File: config.mk
export PLATFORM = asap7
export DESIGN_NAME = ppu_pixel_fifo
export DESIGN_NICKNAME = d
export VERILOG_FILES = /design/src/rtl/ppu_pkg.sv /design/src/rtl/ppu_obj_mixer.sv /design/src/rtl/ppu_pixel_fifo.sv
export SDC_FILE = /design/constraint.sdc
export NUM_CORES = 1
export LEC_CHECK = 0
export BUFFER_PORTS_ARGS = -buffer_cell BUFx2_ASAP7_75t_R
export CORE_MARGIN = 3
export CORE_UTILIZATION = 40
export CORNER = TC
export CTS_CLUSTER_DIAMETER = 15
export DETAILED_ROUTE_END_ITERATION = 7
export GPL_ROUTABILITY_DRIVEN = 1
export HOLD_SLACK_MARGIN = 5.0
export SLEW_MARGIN = 20
export SYNTH_ARGS = -nofsm -noshare
export SYNTH_HDL_FRONTEND = slang
export SYNTH_HIERARCHICAL = 1
export SYNTH_MINIMUM_KEEP_SIZE = 0
export SYNTH_SLANG_ARGS = --single-unit
File: constraint.sdc
# times in ps, capacitances in fF
create_clock -name clk -period 755 [get_ports clk]
set_input_delay 0 -clock clk [delete_from_list [all_inputs] [get_ports clk]]
set_output_delay 0 -clock clk [all_outputs]
set_load 0.5 [all_outputs]
File: src/rtl/ppu_pkg.sv
// Shared PPU pixel-path constants, source tags and the bitplane row unpacker.
// Widths here are upper bounds; modules narrow results to their own BPP.
package ppu_pkg;

  localparam int ROW_PX  = 8;
  localparam int MAX_BPP = 8;

  // Entry layout is {color[BPP], pal[PALW], is_obj, prio}.
  localparam int ENTRY_FLAG_W = 2;

  function automatic int entry_width(input int bpp, input int palw);
    return bpp + palw + ENTRY_FLAG_W;
  endfunction

  // Pixel source tags, kept for the DMG wrapper.
  typedef enum logic [1:0] {
    SRC_BG = 2'd0,
    SRC_WD = 2'd1,
    SRC_O0 = 2'd2,
    SRC_O1 = 2'd3
  } src_e;

  // Pixel j (0 = leftmost) takes bit 7-j of every plane; plane p is bit p of the colour.
  function automatic logic [MAX_BPP-1:0] unpack_row(
    input logic [ROW_PX*MAX_BPP-1:0] planes,
    input int                        bpp,
    input int                        j
  );
    logic [MAX_BPP-1:0] c;
    c = '0;
    for (int p = 0; p < MAX_BPP; p++) begin
      if (p < bpp) c[p] = planes[ROW_PX*p + ROW_PX - 1 - j];
    end
    return c;
  endfunction

endpackage

File: src/rtl/ppu_obj_mixer.sv
// Combinational 8-pixel object-over-FIFO-head merge.
// An object pixel lands only on a non-object entry and only where BG priority does not hide it.
module ppu_obj_mixer
  import ppu_pkg::*;
#(
  parameter int BPP  = 2,
  parameter int PALW = 3
) (
  input  logic [ROW_PX*BPP-1:0]  in_color,
  input  logic [ROW_PX*PALW-1:0] in_pal,
  input  logic [ROW_PX-1:0]      in_is_obj,
  input  logic [ROW_PX-1:0]      in_prio,
  input  logic [ROW_PX*BPP-1:0]  obj_planes,
  input  logic [PALW-1:0]        obj_pal,
  input  logic                   obj_behind,
  output logic [ROW_PX*BPP-1:0]  out_color,
  output logic [ROW_PX*PALW-1:0] out_pal,
  output logic [ROW_PX-1:0]      out_is_obj,
  output logic [ROW_PX-1:0]      out_prio
);

  genvar gi;
  generate
    for (gi = 0; gi < ROW_PX; gi++) begin : g_px
      logic [BPP-1:0] obj_color;
      logic [BPP-1:0] fifo_color;
      logic           take;

      assign obj_color  = BPP'(unpack_row((ROW_PX*MAX_BPP)'(obj_planes), BPP, gi));
      assign fifo_color = in_color[gi*BPP +: BPP];
      // Earlier (lower-X) object pixels already in the FIFO always win.
      assign take = (obj_color != '0) && !in_is_obj[gi]
                    && !((obj_behind || in_prio[gi]) && (fifo_color != '0));

      assign out_color[gi*BPP +: BPP]   = take ? obj_color : fifo_color;
      assign out_pal[gi*PALW +: PALW]   = take ? obj_pal : in_pal[gi*PALW +: PALW];
      assign out_is_obj[gi]             = take ? 1'b1 : in_is_obj[gi];
      assign out_prio[gi]               = take ? obj_behind : in_prio[gi];
    end
  endgenerate

endmodule

File: src/rtl/ppu_pixel_fifo.sv
// Pixel FIFO and mixer: takes 8-pixel BG rows, merges object rows onto the head,
// drops fine-scroll pixels after a line clear and emits one registered pixel per pop.
module ppu_pixel_fifo
  import ppu_pkg::*;
#(
  parameter int DEPTH    = 16,
  parameter int BPP      = 2,
  parameter int PALW     = 3,
  parameter int MIN_FILL = 8
) (
  input  logic                       clk,
  input  logic                       reset,
  input  logic                       clear,
  input  logic [2:0]                 scx_fine,
  input  logic                       bg_valid,
  output logic                       bg_ready,
  input  logic [ROW_PX*BPP-1:0]      bg_planes,
  input  logic [PALW-1:0]            bg_pal,
  input  logic                       bg_prio,
  input  logic                       obj_valid,
  output logic                       obj_ready,
  input  logic [ROW_PX*BPP-1:0]      obj_planes,
  input  logic [PALW-1:0]            obj_pal,
  input  logic                       obj_behind,
  input  logic                       pop_en,
  output logic [$clog2(DEPTH+1)-1:0] count,
  output logic                       px_valid,
  output logic [BPP-1:0]             px_color,
  output logic [PALW-1:0]            px_pal,
  output logic                       px_is_obj
);

  localparam int CW = $clog2(DEPTH+1);

  logic [BPP-1:0]  color_reg [DEPTH];
  logic [BPP-1:0]  color_next [DEPTH];
  logic [PALW-1:0] pal_reg [DEPTH];
  logic [PALW-1:0] pal_next [DEPTH];
  logic            obj_reg [DEPTH];
  logic            obj_next [DEPTH];
  logic            prio_reg [DEPTH];
  logic            prio_next [DEPTH];

  logic [CW-1:0]   count_reg;
  logic [CW-1:0]   count_next;
  logic [2:0]      discard_reg;
  logic            px_valid_reg;
  logic [BPP-1:0]  px_color_reg;
  logic [PALW-1:0] px_pal_reg;
  logic            px_is_obj_reg;

  logic push;
  logic merge;
  logic pop;
  int   push_base;

  assign bg_ready  = (count_reg <= CW'(DEPTH - ROW_PX)) && !clear;
  assign obj_ready = (count_reg >= CW'(ROW_PX)) && !clear;
  assign push      = bg_valid && bg_ready;
  assign merge     = obj_valid && obj_ready;
  assign pop       = pop_en && (count_reg > CW'(MIN_FILL)) && !merge && !clear;

  logic [BPP-1:0]         row_color [ROW_PX];
  logic [ROW_PX*BPP-1:0]  head_color;
  logic [ROW_PX*PALW-1:0] head_pal;
  logic [ROW_PX-1:0]      head_obj;
  logic [ROW_PX-1:0]      head_prio;
  logic [ROW_PX*BPP-1:0]  mix_color;
  logic [ROW_PX*PALW-1:0] mix_pal;
  logic [ROW_PX-1:0]      mix_obj;
  logic [ROW_PX-1:0]      mix_prio;

  genvar gi;
  generate
    for (gi = 0; gi < ROW_PX; gi++) begin : g_row
      assign row_color[gi]               = BPP'(unpack_row((ROW_PX*MAX_BPP)'(bg_planes), BPP, gi));
      assign head_color[gi*BPP +: BPP]   = color_reg[gi];
      assign head_pal[gi*PALW +: PALW]   = pal_reg[gi];
      assign head_obj[gi]                = obj_reg[gi];
      assign head_prio[gi]               = prio_reg[gi];
    end
  endgenerate

  ppu_obj_mixer #(
    .BPP  (BPP),
    .PALW (PALW)
  ) u_mixer (
    .in_color   (head_color),
    .in_pal     (head_pal),
    .in_is_obj  (head_obj),
    .in_prio    (head_prio),
    .obj_planes (obj_planes),
    .obj_pal    (obj_pal),
    .obj_behind (obj_behind),
    .out_color  (mix_color),
    .out_pal    (mix_pal),
    .out_is_obj (mix_obj),
    .out_prio   (mix_prio)
  );

  // Merge and pop are mutually exclusive; a push lands one slot lower when it rides a pop.
  always_comb begin
    color_next = color_reg;
    pal_next   = pal_reg;
    obj_next   = obj_reg;
    prio_next  = prio_reg;
    count_next = count_reg;
    push_base  = int'(count_reg);

    if (merge) begin
      for (int i = 0; i < ROW_PX; i++) begin
        color_next[i] = mix_color[i*BPP +: BPP];
        pal_next[i]   = mix_pal[i*PALW +: PALW];
        obj_next[i]   = mix_obj[i];
        prio_next[i]  = mix_prio[i];
      end
    end else if (pop) begin
      for (int i = 0; i < DEPTH - 1; i++) begin
        color_next[i] = color_reg[i+1];
        pal_next[i]   = pal_reg[i+1];
        obj_next[i]   = obj_reg[i+1];
        prio_next[i]  = prio_reg[i+1];
      end
      color_next[DEPTH-1] = '0;
      pal_next[DEPTH-1]   = '0;
      obj_next[DEPTH-1]   = 1'b0;
      prio_next[DEPTH-1]  = 1'b0;
      push_base  = int'(count_reg) - 1;
      count_next = count_reg - CW'(1);
    end

    if (push) begin
      for (int i = 0; i < DEPTH; i++) begin
        for (int k = 0; k < ROW_PX; k++) begin
          if (i == push_base + k) begin
            color_next[i] = row_color[k];
            pal_next[i]   = bg_pal;
            obj_next[i]   = 1'b0;
            prio_next[i]  = bg_prio;
          end
        end
      end
      count_next = count_next + CW'(ROW_PX);
    end
  end

  always_ff @(posedge clk or negedge reset) begin
    if (!reset) begin
      for (int i = 0; i < DEPTH; i++) begin
        color_reg[i] <= '0;
        pal_reg[i]   <= '0;
        obj_reg[i]   <= 1'b0;
        prio_reg[i]  <= 1'b0;
      end
      count_reg     <= '0;
      discard_reg   <= '0;
      px_valid_reg  <= 1'b0;
      px_color_reg  <= '0;
      px_pal_reg    <= '0;
      px_is_obj_reg <= 1'b0;
    end else if (clear) begin
      count_reg    <= '0;
      discard_reg  <= scx_fine;
      px_valid_reg <= 1'b0;
    end else begin
      color_reg <= color_next;
      pal_reg   <= pal_next;
      obj_reg   <= obj_next;
      prio_reg  <= prio_next;
      count_reg <= count_next;
      if (pop) begin
        if (discard_reg != 3'd0) begin
          discard_reg  <= discard_reg - 3'd1;
          px_valid_reg <= 1'b0;
        end else begin
          px_valid_reg  <= 1'b1;
          px_color_reg  <= color_reg[0];
          px_pal_reg    <= pal_reg[0];
          px_is_obj_reg <= obj_reg[0];
        end
      end else begin
        px_valid_reg <= 1'b0;
      end
    end
  end

  assign count     = count_reg;
  assign px_valid  = px_valid_reg;
  assign px_color  = px_color_reg;
  assign px_pal    = px_pal_reg;
  assign px_is_obj = px_is_obj_reg;

endmodule

==> results of run 1 <==
[critical path: stages, from the launching register on]
cell	delay, ps
DFFASRHQNx1_ASAP7_75t_R	114
AND4x2_ASAP7_75t_R	42
OR5x1_ASAP7_75t_R	60
BUFx3_ASAP7_75t_R	63
AO32x1_ASAP7_75t_R	87
AO21x1_ASAP7_75t_R	36
AO222x2_ASAP7_75t_R	38
OA211x2_ASAP7_75t_R	36
AO21x1_ASAP7_75t_R	23
AO32x1_ASAP7_75t_R	30
AO221x1_ASAP7_75t_R	29
BUFx2_ASAP7_75t_R	20
[worst paths after layout]
kind                                     start            end  slack [ps]  cells past startpoint
worst max-delay path                  count[0]  color_reg[17]         156                     11
worst min-delay path            obj_planes[12]  color_reg[25]          10                      6
worst max register to register        count[0]  color_reg[17]         156                     11
worst min register to register      obj_reg[2]     obj_reg[3]          54                      1
max in group asynchronous                reset    pal_reg[20]         659                      6
min in group asynchronous                reset       px_valid          21                      7
[routing by layer]
metal | global-route usage | wire (um) | vias up | part of all wire
M1 | - | - | 4993 | -
M2 | 0.195 | 1740 | 8000 | 0.34
M3 | 0.172 | 2440 | 1266 | 0.48
M4 | 0.0322 | 705 | 144 | 0.14
M5 | 0.0252 | 178 | 2 | 0.035
M6 | 0 | 0 | 0 | 0
M7 | 0 | 0 | - | 0
[cells by family (layout without fill, tap and decap cells)]
kind of cell / count (synthesis) / in the layout / share of synthesized area
flops: 127 / 127 / 0.305
xor+xnor: 2 / 2 / 0.00203
simple gates: 329 / 329 / 0.196
buf+inv: 233 / 354 / 0.0896
compound gates: 549 / 549 / 0.407
other cells: 1 / 127 / 0.000277
[area by class of cell]
type,instances,area (um2)
Fill cell,2048,206
Tap cell,144,4.20
Timing Repair Buffer,193,14.4
Tie cell,127,5.55
Sequential cell,127,48.1
Inverter,130,5.69
Multi-Input combinational cell,880,95.5
Clock inverter,6,0.510
Clock buffer,25,4.88
[layout by cell type, fill, tap and decap left out, types with 23 or more instances in the layout]
master,netlist,layout
AO21x1_ASAP7_75t_R,149,149
TIEHIx1_ASAP7_75t_R,1,127
OA21x2_ASAP7_75t_R,95,95
AO32x1_ASAP7_75t_R,38,38
DFFASRHQNx1_ASAP7_75t_R,127,127
AND4x1_ASAP7_75t_R,36,36
NOR2x1_ASAP7_75t_R,29,29
INVx1_ASAP7_75t_R,130,130
BUFx2_ASAP7_75t_R,94,179
OAI21x1_ASAP7_75t_R,23,23
OR2x2_ASAP7_75t_R,23,23
OR3x1_ASAP7_75t_R,33,33
AND2x2_ASAP7_75t_R,62,62
AND3x1_ASAP7_75t_R,42,42
NAND2x1_ASAP7_75t_R,72,72
AO221x1_ASAP7_75t_R,57,57
OA211x2_ASAP7_75t_R,72,72
[through the flow]
stage	cells	utilization	instance area [um2]	hold WS [ps]
CTS	1626	0.463	178	5.06
finish	1632	0.464	179	9.69
global placement	1482	0.427	165	27.2
detailed placement	1482	0.427	165	27.4
floorplan	1367	-	163	-21.2
global route	1632	0.464	179	5.92
[power by group]
part           internal [mW]  switching [mW]
Clock                  0.136          0.0872
Combinational          0.194           0.182
Sequential             0.248          0.0332
==> results.toml, run 1 <==
[yosys]
synthesized_area_per_cell_um2 = 0.127
mappedNetlistArea_um2 = 158
flip_flop_and_latch_count_after_synthesis = 127
postSynth.topFlopCell = "DFFASRHQNx1_ASAP7_75t_R"
synth_warnings = 33
synth_cell_types = 42
post-synth-top-count-cell = "AO21x1_ASAP7_75t_R"
synth_top_area_frac = 0.305
synth_cells = 1241
synth_top_cells_by_area = "DFFASRHQNx1_ASAP7_75t_R 31%, AO21x1_ASAP7_75t_R 8.3%, OA21x2_ASAP7_75t_R 6.1%"
synthArstFlopShare = 1.00
yosys-top-cells-count = "149 x AO21x1_ASAP7_75t_R, 130 x INVx1_ASAP7_75t_R, 127 x DFFASRHQNx1_ASAP7_75t_R"
ys_seq_area_frac = 0.305
yosysTopAreaCell = "DFFASRHQNx1_ASAP7_75t_R"

[drt]
drt_first_iter_violations = 513
detail_route.wl_per_cell_um = 3.10
viasPerCell = 8.83
drt_antenna_net_count = 0
detail_route.first_pass.iterations = 4
total_number_of_vias = 14400
routed_wirelength_um = 5060
route.detailed.drc = 0

[grt]
overall_routing_resource_usage = 0.0871
grt_overflow = 0
first_global_vias = 12200
first_pass_grt_wire_length_um = 7300
grt_start_max_net_pins = 65

[clocking]
clockBufferDepth = 2
clk_root_buffer_cell = "BUFx4_ASAP7_75t_R"
number_of_levels_the_h_tree_was_split_into = 4
cts_tree = "built"
cts_setup_buffers = 0
worst_skew_late_latency_ps = 93
worst_setup_hold_path_clk_slew_ps = 16
total_cts_buffers = 17
hold_buffers = 113
cts.sink_count = 127

[place]
io_buffer_count = 62
dp_worst_setup_slack_ps = 189
finalWeightedCongestion = 0.603
place_hpwl_um = 3290

[power_and_ir_drop]
irDropWorstVdd_mv = 1.83
power_density_mw_per_mm2 = 4920
static-leakage-power_nw = 136
totalPowerFinal_uw = 880

[floorplan]
start_util = 0.410
fp-row-count = 72
top_level_ports = 63
fp.dieArea_um2 = 669
dieWidth_um = 25.9
die_h_um = 25.9
core_um2 = 385

[sta]
timing.final.max_slew_violations = 0
rsz0062_at_grt = "false"
fin_worst_skew_ps = 11.2
timing.final.crit_share = 0.794
worst_slack_ps = 156
slew-limit-headroom = 0.242
timing_worst_slew_pin_value_ps = 243
final-setup-viol-count = 0
post-route-min-period_ps = 599
setup_tns_ps = 0
report.final.hold_viol_count = 0
fmax_mhz = 1670

[status]
run_status = "completed"

[worst_setup_path]
crit_type = "flip-flop to flip-flop"
timing.critical_path.from_type = "flip-flop"
worstSetupEndpointType = "flip-flop"
cp.arrival_ps = 678
timing.critical_path.fanout_max = 41
worstPathRequired_ps = 834

[finish]
area_growth_syn_to_layout_pct = 13.3
diodes_inserted = 0
largest_register_ffs = 32
drive_gt1_frac = 0.364
num-nets-final = 1525

[hold_path]
worst_hold_path_type = "primary input to flip-flop"

[run]
number_of_violations_of_the_max_capacitance_limit = 0
(Power assumes the default switching activity.)
==> inputs of run 2 (changes only) <==
- ABC_AREA: not set -> 1
- clock period: 755 -> 607 ps (I/O delays scaled with it)
==> results.toml, run 2 <==
[floorplan]
dieWidth_um = 26.7
fp-row-count = 75
fp.dieArea_um2 = 713
start_util = 0.410
die_h_um = 26.7
core_um2 = 418
top_level_ports = 63

[finish]
area_growth_syn_to_layout_pct = 15.6
layout.cells.most_common_list = "215 x BUFx2_ASAP7_75t_R, 173 x INVx1_ASAP7_75t_R, 162 x AO21x1_ASAP7_75t_R"
finish.instance_area_um2 = 198
finished_core_util = 0.474
largest_register_ffs = 32
num-nets-final = 1761
mostFrequentLayoutCell = "BUFx2_ASAP7_75t_R"
layoutNonFillerInstCount = 1875
diodes_inserted = 0
drive_gt1_frac = 0.253
fillerInstances = 2307

[grt]
groute.layer.m3.usage = 0.157
m4_usage = 0.0288
m2_usage = 0.197
grt_start_max_net_pins = 69
first_pass_grt_wire_length_um = 7360
grt-busiest-layer = "M2"
grt_overflow = 0
first_global_vias = 12700
overall_routing_resource_usage = 0.0819

[sta]
slew-limit-headroom = 0.279
hold_ws_ps = 8.53
rsz0062_at_grt = "false"
worst_slack_ps = 25.4
post-route-min-period_ps = 582
timing.final.max_slew_violations = 0
final-setup-viol-count = 0
timing_worst_slew_pin_value_ps = 231
setup_tns_ps = 0
timing.final.crit_share = 0.958
report.final.hold_viol_count = 0
fin_worst_skew_ps = 6.83
fmax_mhz = 1720

[yosys]
post_synthesis_share_of_cell_area_spent_on_and_or_nand_and_nor_gates = 0.249
ys_seq_area_frac = 0.281
yosys-top-cells-count = "174 x INVx1_ASAP7_75t_R, 162 x AO21x1_ASAP7_75t_R, 142 x NOR2x1_ASAP7_75t_R"
synthArstFlopShare = 1.00
postSynth.topFlopCell = "DFFASRHQNx1_ASAP7_75t_R"
synth_comb_area_leader = "compound AO/OA/AOI/OAI gates"
mappedNetlistArea_um2 = 171
post-synth-top-count-cell = "INVx1_ASAP7_75t_R"
synth_top_area_frac = 0.281
synth_warnings = 33
synth-compound-area-share = 0.378
yosysTopAreaCell = "DFFASRHQNx1_ASAP7_75t_R"
synth_cells = 1411
synth_cell_types = 37
synth-adder-area-share = 0
synthXorXnorAreaFrac = 0.00281
synthesized_area_per_cell_um2 = 0.121
flip_flop_and_latch_count_after_synthesis = 127
synth_top_cells_by_area = "DFFASRHQNx1_ASAP7_75t_R 28%, OAI21x1_ASAP7_75t_R 9.6%, AO21x1_ASAP7_75t_R 8.3%"

[worst_setup_path]
cp_slowest_cell = "DFFASRHQNx1_ASAP7_75t_R"
worstSetupEndpointType = "flip-flop"
cp_common_cell = "AOI21x1_ASAP7_75t_R"
crit_type = "flip-flop to flip-flop"
worstPathRequired_ps = 677
timing.critical_path.from_type = "flip-flop"
timing.critical_path.fanout_max = 15
cell_by_cell_listing_of_the_critical_path = "AOI21x1 > AOI21x1 > BUFx2 > BUFx3 > AOI21x1 > NOR2x1 > NAND2x1 > INVx2 > NAND2x1 > INVx1 > AO21x1 > AO21x1 > AOI22x1 > BUFx2"
cp.arrival_ps = 651
crit_path_max_cell_delay_ps = 85
cp.buffers_inverters = 5
timing.critical_path.max_delay_family = "buffers and inverters"

[clocking]
clk_root_buffer_cell = "BUFx4_ASAP7_75t_R"
cts.sink_count = 127
worst_setup_hold_path_clk_slew_ps = 16
number_of_levels_the_h_tree_was_split_into = 4
worst_skew_late_latency_ps = 90
clockBufferDepth = 2
total_cts_buffers = 17
cts_tree = "built"

[place]
place_area_um2 = 181
place.detailed.instances = 1684
dp_worst_setup_slack_ps = 54.6
place_hpwl_um = 3440
io_buffer_count = 62
finalWeightedCongestion = 0.602

[power_and_ir_drop]
cell_internal_pwr_uw = 856
power_switching_uw = 650
power_frac_seq = 0.294
irDropWorstVdd_mv = 2.36
power.combinational.fraction = 0.528
static-leakage-power_nw = 151
power_density_mw_per_mm2 = 7600
totalPowerFinal_mw = 1.51
switching_share = 0.432
power_frac_clock = 0.178

[drt]
drt_first_iter_violations = 339
routed_wirelength_um = 4940
viasPerCell = 7.86
drt_antenna_net_count = 0
route.detailed.drc = 0
total_number_of_vias = 14700
detail_route.wl_per_cell_um = 2.64
detail_route.first_pass.iterations = 4

[status]
run_status = "completed"

[hold_path]
worst_hold_path_type = "primary input to flip-flop"

[run]
number_of_violations_of_the_max_capacitance_limit = 0
run 2: cell types whose count changed in the layout (fill, tap and decap cells not counted), sizes merged, moves of 41 or more:
cell / change
NAND3: +41
BUF: +47
INV: +55
AND4: -42
OAI21: +118
AOI21: +46
OA211: -53
NOR2: +120
NAND2: +74
run 2: metal layers:
layer / routed length (um) / vias up
M5: 108 / 6
M3: 2320 / 1122
M4: 649 / 83
M2: 1870 / 8193
M1: - / 5342
M7: 0 / -
M6: 1 / 0
run 2: worst paths after layout:
check                      cells after the start             to  slack, ps            from
setup / recovery                              14  color_reg[22]         25        count[4]
hold / removal                                 7  color_reg[23]          9  obj_planes[11]
setup reg to reg                              14  color_reg[22]         25        count[4]
hold reg to reg                                1    prio_reg[3]         56     prio_reg[3]
max in group asynchronous                      7   head_pal[12]        531           reset
min in group asynchronous                      7   head_pal[17]         16           reset
run 2: layout make-up:
class	count	area, um2	share of cell area
tie	127	5.55	0.0281
multi-input combinational	1014	108	0.545
timing repair buffer	245	18.6	0.0938
clock buffer	20	3.95	0.0200
sequential	127	48.1	0.243
tap	150	4.37	0.0221
inverter	180	8.02	0.0405
clock inverter	12	1.43	0.00722
run 2: cells by family (layout without fill, tap and decap cells):
family,after synthesis,count (layout)
other,1,127
AND/OR/NAND/NOR,430,430
AO/OA/AOI/OAI,581,581
flip-flops,127,127
buffers and inverters,269,457
XOR/XNOR,3,3
run 2: worst min-delay path: stages:
cell                 delay (ps)
BUFx2_ASAP7_75t_R            15
BUFx2_ASAP7_75t_R            22
NAND3x1_ASAP7_75t_R          16
NAND2x1_ASAP7_75t_R          13
AOI22x1_ASAP7_75t_R          16
AOI22x1_ASAP7_75t_R          12
BUFx2_ASAP7_75t_R            18
run 2: repair_timing:
item	in CTS	in global routing
hold endpoints to repair	149	6
hold buffers	152	3
setup endpoints to repair	0	1
setup buffers	0	4
run 2: power groups by stage:
| stage | Combinational [mW] | Clock [mW] | Sequential, mW |
|---|---|---|---|
| floorplan | 0.661 | 0 | 0.439 |
| global placement | 0.743 | 0 | 0.448 |
| detailed placement | 0.748 | 0 | 0.448 |
| CTS | 0.788 | 0.271 | 0.443 |
| global route | 0.832 | 0.281 | 0.449 |
| finish | 0.795 | 0.268 | 0.443 |
==> inputs of run 3 (changes only) <==
- CORE_UTILIZATION: 40 -> 31
==> results.toml, run 3 (synthesis gave the netlist of run 2 again) <==
[status]
run_status = "completed"

[finish]
area_growth_syn_to_layout_pct = 14.7
drive_gt1_frac = 0.233
mostFrequentLayoutCell = "INVx1_ASAP7_75t_R"
finished_core_util = 0.361
diodes_inserted = 0
num-nets-final = 1712
largest_register_ffs = 32
layout.cells.most_common_list = "172 x INVx1_ASAP7_75t_R, 171 x BUFx2_ASAP7_75t_R, 161 x AO21x1_ASAP7_75t_R"
regArea_um2 = 48.1
area_of_the_multi_input_gates_um2 = 108
fillerInstances = 2621

[worst_setup_path]
rr_endpoint = "color_reg[14]"
cell_by_cell_listing_of_the_critical_path = "NAND2x1 > NOR2x1 > OAI21x1 > NAND2x2 > OAI21x1 > INVx3 > NAND2x1 > NOR2x1 > AO21x1 > AOI21x1 > OAI21x1 > BUFx2 > AOI21x1 > OAI21x1 > BUFx2 > AOI21x1 > BUFx2"
cp_slowest_cell = "DFFASRHQNx1_ASAP7_75t_R"
cp_common_cell = "OAI21x1_ASAP7_75t_R"
crit_type = "flip-flop to flip-flop"
r2r_start = "count[1]"
reg2reg_depth = 17
worstPathRequired_ps = 669
worstSetupEndpointType = "flip-flop"
timing.critical_path.fanout_max = 13
r2r_slack_ps = 29
crit_path_max_cell_delay_ps = 84
timing.critical_path.from_type = "flip-flop"
cp.arrival_ps = 640

[sta]
post-route-min-period_ps = 578
setup_tns_ps = 0
timing_worst_slew_pin_value_ps = 219
final-setup-viol-count = 0
fin_worst_skew_ps = 7.06
timing.final.max_slew_violations = 0
report.final.hold_viol_count = 0
timing.final.crit_share = 0.953
rsz0062_at_grt = "false"
slew-limit-headroom = 0.316
fmax_mhz = 1730

[clocking]
worst_skew_late_latency_ps = 82
cts.sink_count = 127
clk_root_buffer_cell = "BUFx8_ASAP7_75t_R"
worst_setup_hold_path_clk_slew_ps = 13
total_cts_buffers = 17
clockBufferDepth = 2
number_of_levels_the_h_tree_was_split_into = 4
cts_tree = "built"

[floorplan]
start_util = 0.315
core_um2 = 544
fp-row-count = 86
die_h_um = 29.5
dieWidth_um = 29.5
fp.dieArea_um2 = 871
top_level_ports = 63

[hold_path]
hold-path-cell-count = 6
endpoint_of_the_worst_hold_timing_path = "color_reg[16]"
holdCritStartpoint = "obj_planes[0]"
worst_hold_path_type = "primary input to flip-flop"

[power_and_ir_drop]
static-leakage-power_nw = 149
switching_share = 0.424
irDropWorstVdd_mv = 2.38
power_frac_clock = 0.219
cell_internal_pwr_uw = 907
power.combinational.fraction = 0.499
power_switching_uw = 667
power_frac_seq = 0.282
totalPowerFinal_mw = 1.57
power_density_mw_per_mm2 = 8010

[drt]
detail_route.wl_per_cell_um = 2.73
detail_route.first_pass.iterations = 4
total_number_of_vias = 14600
route.detailed.drc = 0
viasPerCell = 7.89
drt_first_iter_violations = 378
routed_wirelength_um = 5040
drt_antenna_net_count = 0

[place]
place_hpwl_um = 3560
finalWeightedCongestion = 0.617
io_buffer_count = 62

[grt]
first_global_vias = 12700
grt_overflow = 0
first_pass_grt_wire_length_um = 7460
grt_start_max_net_pins = 76
overall_routing_resource_usage = 0.0685

[run]
number_of_violations_of_the_max_capacitance_limit = 0
-- run 3: per-stage QoR --
step / hold slack, ps / instances / setup WS, ps / area [um2]
floorplan: -21.2 / 1537 / 125 / 177
global placement: 21.9 / 1704 / 37.5 / 181
detailed placement: 22.5 / 1704 / 22.2 / 181
CTS: 5.33 / 1844 / 22.1 / 196
global route: 5.31 / 1848 / 5.70 / 197
finish: 6.67 / 1848 / 28.7 / 197
-- run 3: worst max-delay path by stage --
stage	start	endpoint	slack, ps	cells past startpoint
after detailed placement	count[3]	head_pal[16]	22	13
final	count[1]	color_reg[14]	29	17
after CTS	count[3]	color_reg[23]	22	15
after floorplan	count[3]	pal_reg[17]	125	18
after global placement	count[3]	head_pal[17]	37	13
after global routing	count[1]	color_reg[14]	6	17
-- run 3: power by group through the flow --
stage	Combinational, mW	Sequential [mW]	Clock [mW]
2_1_floorplan	0.661	0.439	0
3_3_place_gp	0.745	0.448	0
3_5_place_dp	0.751	0.449	0
4_1_cts	0.780	0.444	0.348
5_1_grt	0.821	0.450	0.359
6_report	0.785	0.444	0.345
-- run 3: repair_timing --
action,in CTS,in global routing
setup endpoints to repair,0,8
setup buffers,0,2
hold buffers,108,2
hold endpoints to repair,141,4
-- run 3: routing by layer --
metal	global-route usage	wire length, um	part of all wire
M6	0	0	0
M4	0.0245	665	0.13
M7	0	0	0
M5	0.0155	137	0.027
M2	0.162	1890	0.38
M3	0.131	2340	0.47
-- run 3: layout make-up --
| cell class | instances | area share |
|---|---|---|
| clock buffer | 19 | 0.0284 |
| clock inverter | 13 | 0.00668 |
| inverter | 180 | 0.0409 |
| multi-input combinational | 1014 | 0.549 |
| sequential | 127 | 0.245 |
| tap | 172 | 0.0255 |
| tie | 127 | 0.0283 |
| timing repair buffer | 196 | 0.0760 |
-- run 3: worst max-delay path: cells and delay by family (launching register included) --
| family | cells | cell delay [ps] |
|---|---|---|
| flops | 1 | 84 |
| compound gates | 8 | 205 |
| buf+inv | 4 | 88 |
| simple gates | 5 | 175 |
